[config.mk]
export PLATFORM = asap7
export DESIGN_NAME = uart_rx_check
export DESIGN_NICKNAME = d
export VERILOG_FILES = /design/src/rtl/uart_rx_check.sv
export SDC_FILE = /design/constraint.sdc
export NUM_CORES = 1
export LEC_CHECK = 0
export BUFFER_PORTS_ARGS = -buffer_cell BUFx2_ASAP7_75t_R
export CORE_MARGIN = 1
export CORE_UTILIZATION = 59
export CORNER = WC
export CTS_CLUSTER_SIZE = 14
export DETAILED_ROUTE_END_ITERATION = 7
export GPL_ROUTABILITY_DRIVEN = 0
export PLACE_DENSITY = 0.78
export REMOVE_ABC_BUFFERS = 1
export SLEW_MARGIN = 40
export SYNTH_ARGS = -nofsm -noshare
export SYNTH_HDL_FRONTEND = slang
export SYNTH_SLANG_ARGS = --single-unit
export TNS_END_PERCENT = 5
[constraint.sdc]
# times in ps, capacitances in fF
create_clock -name clk -period 545 [get_ports clk]
set_input_delay 27.25 -clock clk [delete_from_list [all_inputs] [get_ports clk]]
set_output_delay 27.25 -clock clk [all_outputs]
set_load 1 [all_outputs]
[src/rtl/uart_rx_check.sv]
// 8N1 UART receiver with framing check, saturating byte count, running checksum and idle-line timeout.
// Optional feature macro: UART_RX_CHECKSUM_EN (modulo-256 checksum of good bytes; tied to zero when undefined).
module uart_rx_check #(
  parameter int CLKS_PER_BIT = 868,
  parameter int IDLE_BITS    = 32,
  parameter int CNT_W        = 16
) (
  input  logic             clk,
  input  logic             rst,
  input  logic             RxD,
  output logic [7:0]       data_out,
  output logic             data_valid,
  output logic             frame_err,
  output logic [CNT_W-1:0] byte_count,
  output logic [7:0]       checksum,
  output logic             stream_done,
  output logic             busy
);

  localparam int TMR_W    = $clog2(CLKS_PER_BIT);
  localparam int IDLE_LIM = IDLE_BITS * CLKS_PER_BIT;
  localparam int IDL_W    = $clog2(IDLE_LIM);
  localparam logic [TMR_W-1:0] HALF_M1 = TMR_W'(CLKS_PER_BIT / 2 - 1);
  localparam logic [TMR_W-1:0] FULL_M1 = TMR_W'(CLKS_PER_BIT - 1);
  localparam logic [IDL_W-1:0] IDLE_M1 = IDL_W'(IDLE_LIM - 1);

  typedef enum logic [2:0] {
    S_IDLE, S_START, S_DATA, S_STOP, S_WAIT_HIGH
  } state_t;

  state_t             r_state, w_state_nxt;
  logic               r_sync1, r_sync2;
  logic               w_rx_s;
  logic [TMR_W-1:0]   r_timer, w_timer_nxt;
  logic [2:0]         r_bit_idx;
  logic [7:0]         r_shift;
  logic [IDL_W-1:0]   r_idle_cnt;
  logic               r_armed;
  logic               w_shift_en, w_good, w_bad, w_idle_hi;

  assign w_rx_s    = r_sync2;
  assign w_idle_hi = (r_state == S_IDLE) && w_rx_s;
  assign busy      = (r_state != S_IDLE);

  always_ff @(posedge clk) begin
    if (rst) r_state <= S_IDLE;
    else     r_state <= w_state_nxt;
  end

  always_comb begin
    w_state_nxt = r_state;
    w_timer_nxt = r_timer + 1'b1;
    w_shift_en  = 1'b0;
    w_good      = 1'b0;
    w_bad       = 1'b0;
    case (r_state)
      S_IDLE: begin
        w_timer_nxt = '0;
        if (!w_rx_s) w_state_nxt = S_START;
      end
      S_START: begin
        if (r_timer == HALF_M1) begin
          w_timer_nxt = '0;
          w_state_nxt = w_rx_s ? S_IDLE : S_DATA;
        end
      end
      S_DATA: begin
        if (r_timer == FULL_M1) begin
          w_timer_nxt = '0;
          w_shift_en  = 1'b1;
          if (r_bit_idx == 3'd7) w_state_nxt = S_STOP;
        end
      end
      S_STOP: begin
        if (r_timer == FULL_M1) begin
          w_timer_nxt = '0;
          if (w_rx_s) begin
            w_good      = 1'b1;
            w_state_nxt = S_IDLE;
          end else begin
            w_bad       = 1'b1;
            w_state_nxt = S_WAIT_HIGH;
          end
        end
      end
      S_WAIT_HIGH: begin
        w_timer_nxt = '0;
        if (w_rx_s) w_state_nxt = S_IDLE;
      end
      default: w_state_nxt = S_IDLE;
    endcase
  end

  always_ff @(posedge clk) begin
    if (rst) begin
      r_sync1     <= 1'b1;
      r_sync2     <= 1'b1;
      r_timer     <= '0;
      r_bit_idx   <= '0;
      r_shift     <= '0;
      data_out    <= '0;
      data_valid  <= 1'b0;
      frame_err   <= 1'b0;
      byte_count  <= '0;
      r_idle_cnt  <= '0;
      r_armed     <= 1'b0;
      stream_done <= 1'b0;
    end else begin
      r_sync1     <= RxD;
      r_sync2     <= r_sync1;
      r_timer     <= w_timer_nxt;
      data_valid  <= w_good;
      frame_err   <= w_bad;
      stream_done <= 1'b0;
      if (r_state != S_DATA) r_bit_idx <= '0;
      else if (w_shift_en)   r_bit_idx <= r_bit_idx + 1'b1;
      if (w_shift_en) r_shift <= {w_rx_s, r_shift[7:1]};
      if (w_good) begin
        data_out <= r_shift;
        if (byte_count != {CNT_W{1'b1}}) byte_count <= byte_count + 1'b1;
      end
      // Idle counter saturates so a long idle line cannot wrap into a second pulse.
      if (!w_idle_hi)                 r_idle_cnt <= '0;
      else if (r_idle_cnt != IDLE_M1) r_idle_cnt <= r_idle_cnt + 1'b1;
      if (w_good) begin
        r_armed <= 1'b1;
      end else if (r_armed && w_idle_hi && (r_idle_cnt == IDLE_M1)) begin
        stream_done <= 1'b1;
        r_armed     <= 1'b0;
      end
    end
  end

`ifdef UART_RX_CHECKSUM_EN
  logic [7:0] r_checksum;
  always_ff @(posedge clk) begin
    if (rst)         r_checksum <= '0;
    else if (w_good) r_checksum <= r_checksum + r_shift;
  end
  assign checksum = r_checksum;
`else
  assign checksum = 8'h00;
`endif

endmodule

==> summary.txt, run 1 <==
Clock tree
  • Maximum clock path buffer count: 2
  • Worst-path clk slew: between 50 and 60 ps
  • TritonCTS clock tree: built
  • Clock latency on the worst-skew pair: approximately 96 ps
  • TritonCTS Buffers: 9
  • CTS Sinks: ~70
  • Total number of H-tree levels: 3
  • Clk root buf: BUFx2

Critical path
  • Critical Path Start Type: flop
  • Crit Path Category: flop to flop
  • Critical R2R Launch: r_state[2]
  • RR Endpoint: byte_count[3]
  • Worst setup EP type: flop
  • Crit path DAT: between 500 and 600 ps
  • Critical-path maximum fanout: 11
  • CP endpoint: byte_count[3]
  • Worst Setup SP: r_state[2]
  • R2R setup slack: ~38 ps
  • Required @ worst endpoint: between 600 and 700 ps
  • R2R depth: 6

Floorplan
  • I/O pin total: 39
  • Die Area: 117 sq um
  • Die Wd: between 10 and 15 um
  • Core area: between 70 and 80 sq um
  • Starting Density: 0.607
  • # rows: 32
  • Die height: 10.8 um

Pwr
  • Clock share of power: 0.359
  • Combinational Power Share: 0.122
  • Int Power: approximately 180 uW
  • Sequential cell fraction of total power: 0.519
  • Peak VDD IR: 0.00165 V
  • P_sw: between 60 and 70 uW
  • Switch share: 0.253
  • Power per Cell Area: roughly 4800 nW/um^2
  • Pleak: 0.662 uW

Routing
  • Vias/cell: 6.50
  • M2 wire length: approximately 280 um
  • Remaining routing DRC violations: 0
  • WL/cell: 1.48 um
  • Wire length on M4: between 40 and 50 um
  • Vias after detailed routing: ~3000
  • Drt pass-1 iters: 4
  • Initial DRC Count: between 80 and 90
  • DRT antenna net count: 0
  • Post-Route WL: around 670 um
  • M3 wire length: approximately 310 um

Timing
  • Final setup violation count: 0
  • Pins over their slew limit: 0
  • Period utilization: 0.930
  • RSZ-0062 raised after global routing: no
  • Min Clock Period, post-route: 507 ps
  • Setup total negative slack: 0 ps
  • Slew HR: 0.462
  • Fmax achieved: approximately 2 GHz
  • Clk_skew: between 9 and 10 ps
  • Worst-margin pin slew: ~170 ps
  • Final Hold Violating Endpoints: 0

Hold path
  • Hold crit path type: input pin to flop
  • HP Start: RxD

Global route
  • Largest net degree at the start of global routing: 18
  • Final global-route overflow total: 0
  • Vias in the first global route: 2757
  • GRT Total Usage: 0.0755
  • Global-route wire length before repair: 1150 um

Place
  • Port Buffers: 30
  • Post-DP HPWL: 489 um

Status
  • Status: finished, final reports clean

Final layout
  • Most frequent cells in the layout: DFFHQNx1, INVx1, BUFx2
  • Area Overhead vs Synth: 10.2%
  • Leading cell type in the layout, fill and taps excluded: DFFHQNx1
  • Share of cells above drive strength 1: 0.304
  • Total Nets Final: 389
  • Final core occ: 0.669
  • Ant diodes: 0

Synth
  • Post-synthesis sequential area ratio: 0.438
  • #FFs+latches synth: 69
  • Gate Count Post-Synth: roughly 360
  • Share of the synthesized area in the top cell type: 0.438
  • Avg Cell Area, Syn: 0.128 sq um
  • Netlist cell types: 27
  • Synth Warn #: 1
  • Top cells by area, synth: DFFHQNx1, NAND2x1, AND3x1, BUFx2, INVx1
  • Post-Syn Area: 45.9 sq um
  • Synth area leader: DFFHQNx1

Run
  • Max cap viols: 0
-- critical path, cell delays in order (launching register included) --
cell and delay, ps:
DFFHQNx1 106, INVx1 38, OR3x1 69, OR5x1 114
OR5x1 85, XNOR2x2 46, AND2x2 27
-- area by class of cell --
cell class	instances	area, sq um
Tap cell	64	1.87
Clock inverter	3	0.248
Tie cell	8	0.350
Inverter	51	2.23
Clock buffer	13	1.62
Fill cell	414	25.0
Multi-Input combinational cell	205	21.1
Sequential cell	69	20.1
Timing Repair Buffer	42	3.06
-- per-stage QoR --
stage          instances  area [sq um]  hold slack [ps]  total power (uW)  setup WS [ps]
4_1_cts              454          50.5             2.13               242           41.4
6_report             455          50.6             12.3               241           38.4
2_1_floorplan        333          43.8             18.6               154           61.9
3_5_place_dp         434          48.4             68.6               159           51.7
3_3_place_gp         434          48.4             67.8               159           59.3
5_1_grt              455          50.6             3.65               248           22.9
-- worst min path at each step --
stage                     cells past startpoint         end  slack [ps]
after global placement                        1     r_sync2          68
after CTS                                     4   frame_err           2
after global routing                          4     r_sync1           4
final                                         4     r_sync1          12
after detailed placement                      1     r_sync2          69
after floorplan                               1  r_state[2]          19
-- repair_timing --
item	4_1_cts	5_1_grt
hold buffers	4	1
setup buffers	0	0
hold endpoints to repair	5	3
gates resized for setup	0	0
-- flip-flops by register name, summed over array words and instances, names as in the netlist, 3 cells and up --
| register | count |
|---|---|
| byte_count | 16 |
| data_out | 8 |
| r_bit_idx | 3 |
| r_idle_cnt | 15 |
| r_shift | 8 |
| r_state | 3 |
| r_timer | 10 |
-- layer usage --
layer  part of all wire  up-vias  track usage
M7                    0        -            0
M6                    0        0            0
M5                0.045        0       0.0370
M4                0.064       32       0.0260
M3                 0.47      110        0.141
M2                 0.42     1586        0.167
M1                    -     1231            -
-- power by group through the flow --
stage	clock, uW	combinational, uW	sequential (uW)
2_1_floorplan	0	23.4	131
3_3_place_gp	0	28.4	131
3_5_place_dp	0	28.6	131
4_1_cts	87.6	29.1	125
5_1_grt	91.4	30.8	126
6_report	86.7	29.4	125
-- Yosys cell counts --
library cell	count
DFFHQNx1	69
INVx1	51
BUFx2	33
NAND2x1	33
AND3x1	29
OR3x1	22
OR4x1	16
AND2x2	15
OR2x2	13
OA211x2	12
OAI21x1	9
OA21x2	8
OAI22x1	8
OR5x1	8
XNOR2x2	6
XOR2x2	6
NOR2x1	5
AO32x1	3
AND4x1	2
AND5x1	2
AO21x1	2
AOI21x1	2
AO211x2	1
AOI211x1	1
NOR3x1	1
TIELOx1	1
XNOR2x1	1
-- cells by family (layout without fill, tap and decap cells) --
family | Yosys count | in the layout | share of synthesized area
AOI/OAI and AO/OA | 46 | 46 | 0.122
xor gates and xnor gates | 13 | 13 | 0.0457
buffers and inverters | 84 | 109 | 0.101
and+or+nand+nor | 146 | 146 | 0.292
other | 1 | 8 | 0.000953
DFF | 69 | 69 | 0.438
(Power assumes the default switching activity.)
==> inputs of run 2 (changes only) <==
CORE_UTILIZATION = 30   (was 59)
PLACE_DENSITY = 0.48   (was 0.78)
clock period = 500 ps   (was 545 ps; I/O delays follow)
==> run 2 against run 1 <==
  * Total power is 6.3% higher
  * Setup slack worse by 15 ps
  * Clock-buffer cell count down 2
  * Critical path depth unchanged
  * Global-route usage shrank 2.7 points
  * Worst hold slack better by 0.24 ps
  * Non-clock buffer count is 19 higher
  * Sequential share of layout area shrank 1.4 points
  * Utilization shrank 32 points
  * Sequential power up 9%
  * Clock skew is 2.6 ps lower
==> summary.txt, run 2 (synthesized netlist as in run 1, its figures left out) <==
Floorplan
  • # rows: 45
  • Die Area: roughly 210 sq um
  • Die Wd: between 10 and 15 um
  • Starting Density: 0.307
  • Core area: about 150 sq um
  • Die height: roughly 14 um
  • I/O pin total: 39

Routing
  • WL/cell: between 1.5 and 2 um
  • Drt pass-1 iters: 3
  • Vias/cell: ~6.0
  • M2 wire length: approximately 350 um
  • Initial DRC Count: 70
  • Remaining routing DRC violations: 0
  • Post-Route WL: between 700 and 800 um
  • M3 wire length: ~350 um
  • DRT antenna net count: 0
  • Wire length on M4: 37 um
  • Vias after detailed routing: between 2000 and 3000

Critical path
  • Required @ worst endpoint: about 570 ps
  • Crit path DAT: 549 ps
  • Crit Path Category: flop to flop
  • Worst setup EP type: flop
  • Critical-path maximum fanout: 11
  • Critical Path Start Type: flop
  • R2R depth: 6
  • R2R setup slack: 24 ps

Timing
  • Worst setup margin: 23.7 ps
  • Pins over their slew limit: 0
  • Period utilization: 0.953
  • Fmax achieved: roughly 2.1 GHz
  • Slew HR: 0.445
  • Worst-margin pin slew: approximately 180 ps
  • Setup total negative slack: 0 ps
  • Min Clock Period, post-route: approximately 480 ps
  • Hold_ws: between 10 and 15 ps
  • Final setup violation count: 0
  • RSZ-0062 raised after global routing: no
  • Final Hold Violating Endpoints: 0
  • Clk_skew: between 6 and 7 ps

Clock tree
  • TritonCTS clock tree: built
  • Worst-path clk slew: 36 ps
  • Cts repair resizes: 0
  • TritonCTS Buffers: 9
  • Clk root buf: BUFx4
  • CTS Sinks: just under 70
  • Maximum clock path buffer count: 2
  • Total number of H-tree levels: 3
  • Clock latency on the worst-skew pair: a little over 90 ps

Global route
  • Global-route wire length before repair: 1290 um
  • Final global-route overflow total: 0
  • Vias in the first global route: about 2900
  • GRT Total Usage: 0.0481
  • Largest net degree at the start of global routing: 19

Final layout
  • Most frequent cells in the layout: DFFHQNx1, BUFx2, INVx1
  • Most flop-heavy register: byte_count
  • Ant diodes: 0
  • Total Nets Final: 408
  • Share of cells above drive strength 1: 0.337
  • Area Overhead vs Synth: 14.4%
  • Number of flip-flops in the largest register: 16
  • Leading cell type in the layout, fill and taps excluded: DFFHQNx1
  • Final core occ: 0.351
  • Largest regs: byte_count x16, r_idle_cnt x15, r_timer x10

Place
  • Setup Slack @ Placement: approximately 30 ps
  • Port Buffers: 30
  • Post-DP HPWL: around 560 um

Status
  • Status: finished, final reports clean

Pwr
  • Peak VDD IR: ~0.0012 V
  • Pwr Total: 257 uW
  • Power per Cell Area: about 4900 nW/um^2
  • Pleak: 0.686 uW

Run
  • Max cap viols: 0

Hold path
  • Hold Crit Depth: 4
  • Hold crit path type: input pin to flop
-- run 2: cell type report --
class,count,area (sq um)
Clock buffer,11,1.24
Clock inverter,5,0.394
Fill cell,757,97.1
Inverter,51,2.23
Multi-Input combinational cell,205,21.1
Sequential cell,69,20.1
Tap cell,90,2.62
Tie cell,8,0.350
Timing Repair Buffer,61,4.45
-- run 2: per-layer routing --
| layer | GRT usage | part of all wire | vias up |
|---|---|---|---|
| M7 | 0 | 0 | - |
| M2 | 0.110 | 0.45 | 1585 |
| M4 | 0.0196 | 0.048 | 39 |
| M5 | 0.0218 | 0.039 | 0 |
| M6 | 0 | 0 | 0 |
| M3 | 0.0852 | 0.46 | 83 |
| M1 | - | - | 1269 |
-- run 2: power breakdown --
part / total [uW] / internal [uW] / switching, uW
Clock: 86.4 / 38.3 / 48.0
Combinational: 34.3 / 15.5 / 18.3
Sequential: 136 / 134 / 2.25
Total: 257 / 188 / 68.6
-- run 2: final timing paths --
path | start | to
hold reg to reg | r_sync1 | r_sync2
setup reg to reg | r_timer[2] | byte_count[3]
setup / recovery | r_timer[2] | byte_count[3]
hold / removal | rst | byte_count[15]
-- run 2: worst max-delay path, stage by stage (launching register included) --
cell and delay (ps):
DFFHQNx1 98, INVx1 19, OR3x1 62, OR5x1 118
OR5x1 84, XNOR2x2 46, AND2x2 27
-- run 2: through the flow --
step           cell area (sq um)  cells
2_1_floorplan               43.8    333
3_3_place_gp                50.5    479
3_5_place_dp                50.5    479
4_1_cts                     52.5    500
5_1_grt                     52.5    500
6_report                    52.5    500
-- run 2: timing repair --
| item | in CTS | in global routing |
|---|---|---|
| hold buffers | 5 | 0 |
| endpoints found under the hold margin | 4 | 0 |
| setup endpoints to repair | 0 | 0 |
| setup buffers | 0 | 0 |
==> inputs of run 3 (changes only) <==
HOLD_SLACK_MARGIN = 15.0   (was unset)
==> run 3 against run 2 <==
  * Sequential share of layout area down 0.053 points
  * Non-clock buffer count is 1 higher
  * Routed wire length is 0.39% higher
  * Total power barely moved
  * Highest routed layer unchanged
  * Final area grew 0.14%
  * Fmax about the same
  * Register-to-register slack about the same
  * Setup slack got worse by 0.080 ps
  * Critical path type unchanged
==> summary.txt, run 3 (synthesized netlist as in run 1, its figures left out) <==
Clock tree
  • Clk root buf: BUFx4
  • Maximum clock path buffer count: 2
  • TritonCTS clock tree: built
  • Clock latency on the worst-skew pair: about 92 ps
  • Worst-path clk slew: approximately 36 ps
  • Cts repair resizes: 0
  • Total number of H-tree levels: 3
  • Postcts setup bufs: 0
  • CTS Sinks: slightly below 70
  • TritonCTS Buffers: 9

Pwr
  • Peak VDD IR: between 0.001 and 0.0015 V
  • Power per Cell Area: between 4000 and 5000 nW/um^2
  • Pleak: about 0.69 uW

Critical path
  • Critical Path Start Type: flop
  • Worst setup EP type: flop
  • Crit path DAT: around 550 ps
  • Max incr delay on CP: 118 ps
  • CP Cell Sequence: INVx1 > OR3x1 > OR5x1 > OR5x1 > XNOR2x2 > AND2x2
  • Slowest CP cell: OR5x1
  • CP most frequent cell: OR5x1
  • Required @ worst endpoint: 572 ps
  • Critical-path maximum fanout: 11
  • Crit Path Category: flop to flop

Timing
  • Final Hold Violating Endpoints: 0
  • Final setup violation count: 0
  • Pins over their slew limit: 0
  • Min Clock Period, post-route: roughly 480 ps
  • Hold_ws: between 30 and 40 ps
  • Setup total negative slack: 0 ps
  • Period utilization: 0.953
  • Slew HR: 0.445
  • Clk_skew: approximately 6.4 ps
  • Worst-margin pin slew: around 180 ps
  • Worst setup margin: 23.7 ps
  • Fmax achieved: between 2 and 2.5 GHz
  • RSZ-0062 raised after global routing: no

Final layout
  • Number of flip-flops in the largest register: 16
  • Share of cells above drive strength 1: 0.338
  • Multi-input gate area: approximately 21 sq um
  • Fill cells: 757
  • Largest regs: byte_count x16, r_idle_cnt x15, r_timer x10
  • Total Nets Final: a little over 400
  • Most flop-heavy register: byte_count
  • Leading cell type in the layout, fill and taps excluded: DFFHQNx1
  • Most frequent cells in the layout: DFFHQNx1, BUFx2, INVx1
  • Reg area: approximately 20 sq um
  • Finished Cell Area: 52.6 sq um
  • Final core occ: 0.351
  • Area Overhead vs Synth: 14.5%
  • Ant diodes: 0

Hold path
  • Hold crit path type: input pin to flop

Floorplan
  • Die Area: just over 200 sq um
  • # rows: 45
  • Die height: 14.4 um
  • I/O pin total: 39
  • Die Wd: 14.4 um
  • Core area: 150 sq um
  • Starting Density: 0.307

Place
  • Port Buffers: 30
  • Post-DP HPWL: approximately 560 um
  • Setup Slack @ Placement: 29.8 ps
  • Post-place instance area: between 50 and 60 sq um

Run
  • Max cap viols: 0

Routing
  • Post-Route WL: 769 um
  • WL/cell: around 1.5 um
  • Initial DRC Count: 77
  • Vias/cell: approximately 6
  • Drt pass-1 iters: 3
  • Vias after detailed routing: about 3000
  • Remaining routing DRC violations: 0
  • DRT antenna net count: 0

Global route
  • GRT Total Usage: 0.0482
  • Final global-route overflow total: 0
  • GR Util M3: 0.0855
  • Global-route wire length before repair: around 1300 um
  • GR peak layer: M2
  • M2 GRT Util: 0.110
  • Largest net degree at the start of global routing: 19
  • Vias in the first global route: 2901
  • M4 Usage GRT: 0.0196

Status
  • Status: finished, final reports clean
run 3: routing by layer:
metal / wire [um] / share of wire
M7: 0 / 0
M6: 0 / 0
M5: 30 / 0.039
M4: 37 / 0.048
M3: 351 / 0.46
M2: 349 / 0.45
run 3: cell type report:
class,count,share of cell area
multi-input combinational,205,0.401
sequential,69,0.383
timing repair buffer,62,0.0860
tap,90,0.0499
inverter,51,0.0424
clock buffer,11,0.0236
clock inverter,5,0.00749
tie,8,0.00666
run 3: final timing paths:
check,start,end,slack [ps],cells past startpoint
max,r_timer[2],byte_count[3],24,6
min,rst,byte_count[15],36,5
max reg2reg,r_timer[2],byte_count[3],24,6
min reg2reg,r_sync1,r_sync2,66,1
run 3: critical path, delay by kind of cell (launching register included):
family / cells / cell delay (ps)
xor+xnor: 1 / 46
buf+inv: 1 / 20
simple gates: 4 / 291
flops: 1 / 98
run 3: timing repair:
| item | 4_1_cts | 5_1_grt |
|---|---|---|
| hold endpoints to repair | 6 | 0 |
| endpoints found under the setup margin | 0 | 0 |
| hold buffers | 6 | 0 |
run 3: stage by stage:
| stage | std cells | power [uW] |
|---|---|---|
| after global routing | 501 | 265 |
| after detailed placement | 479 | 175 |
| after CTS | 501 | 259 |
| final | 501 | 257 |
| after global placement | 479 | 175 |
| after floorplan | 333 | 168 |
run 3: where the power goes:
| part | switching [uW] | internal (uW) | total (uW) |
|---|---|---|---|
| logic | 18.3 | 15.6 | 34.3 |
| registers | 2.24 | 134 | 136 |
| clock network | 48.1 | 38.3 | 86.4 |
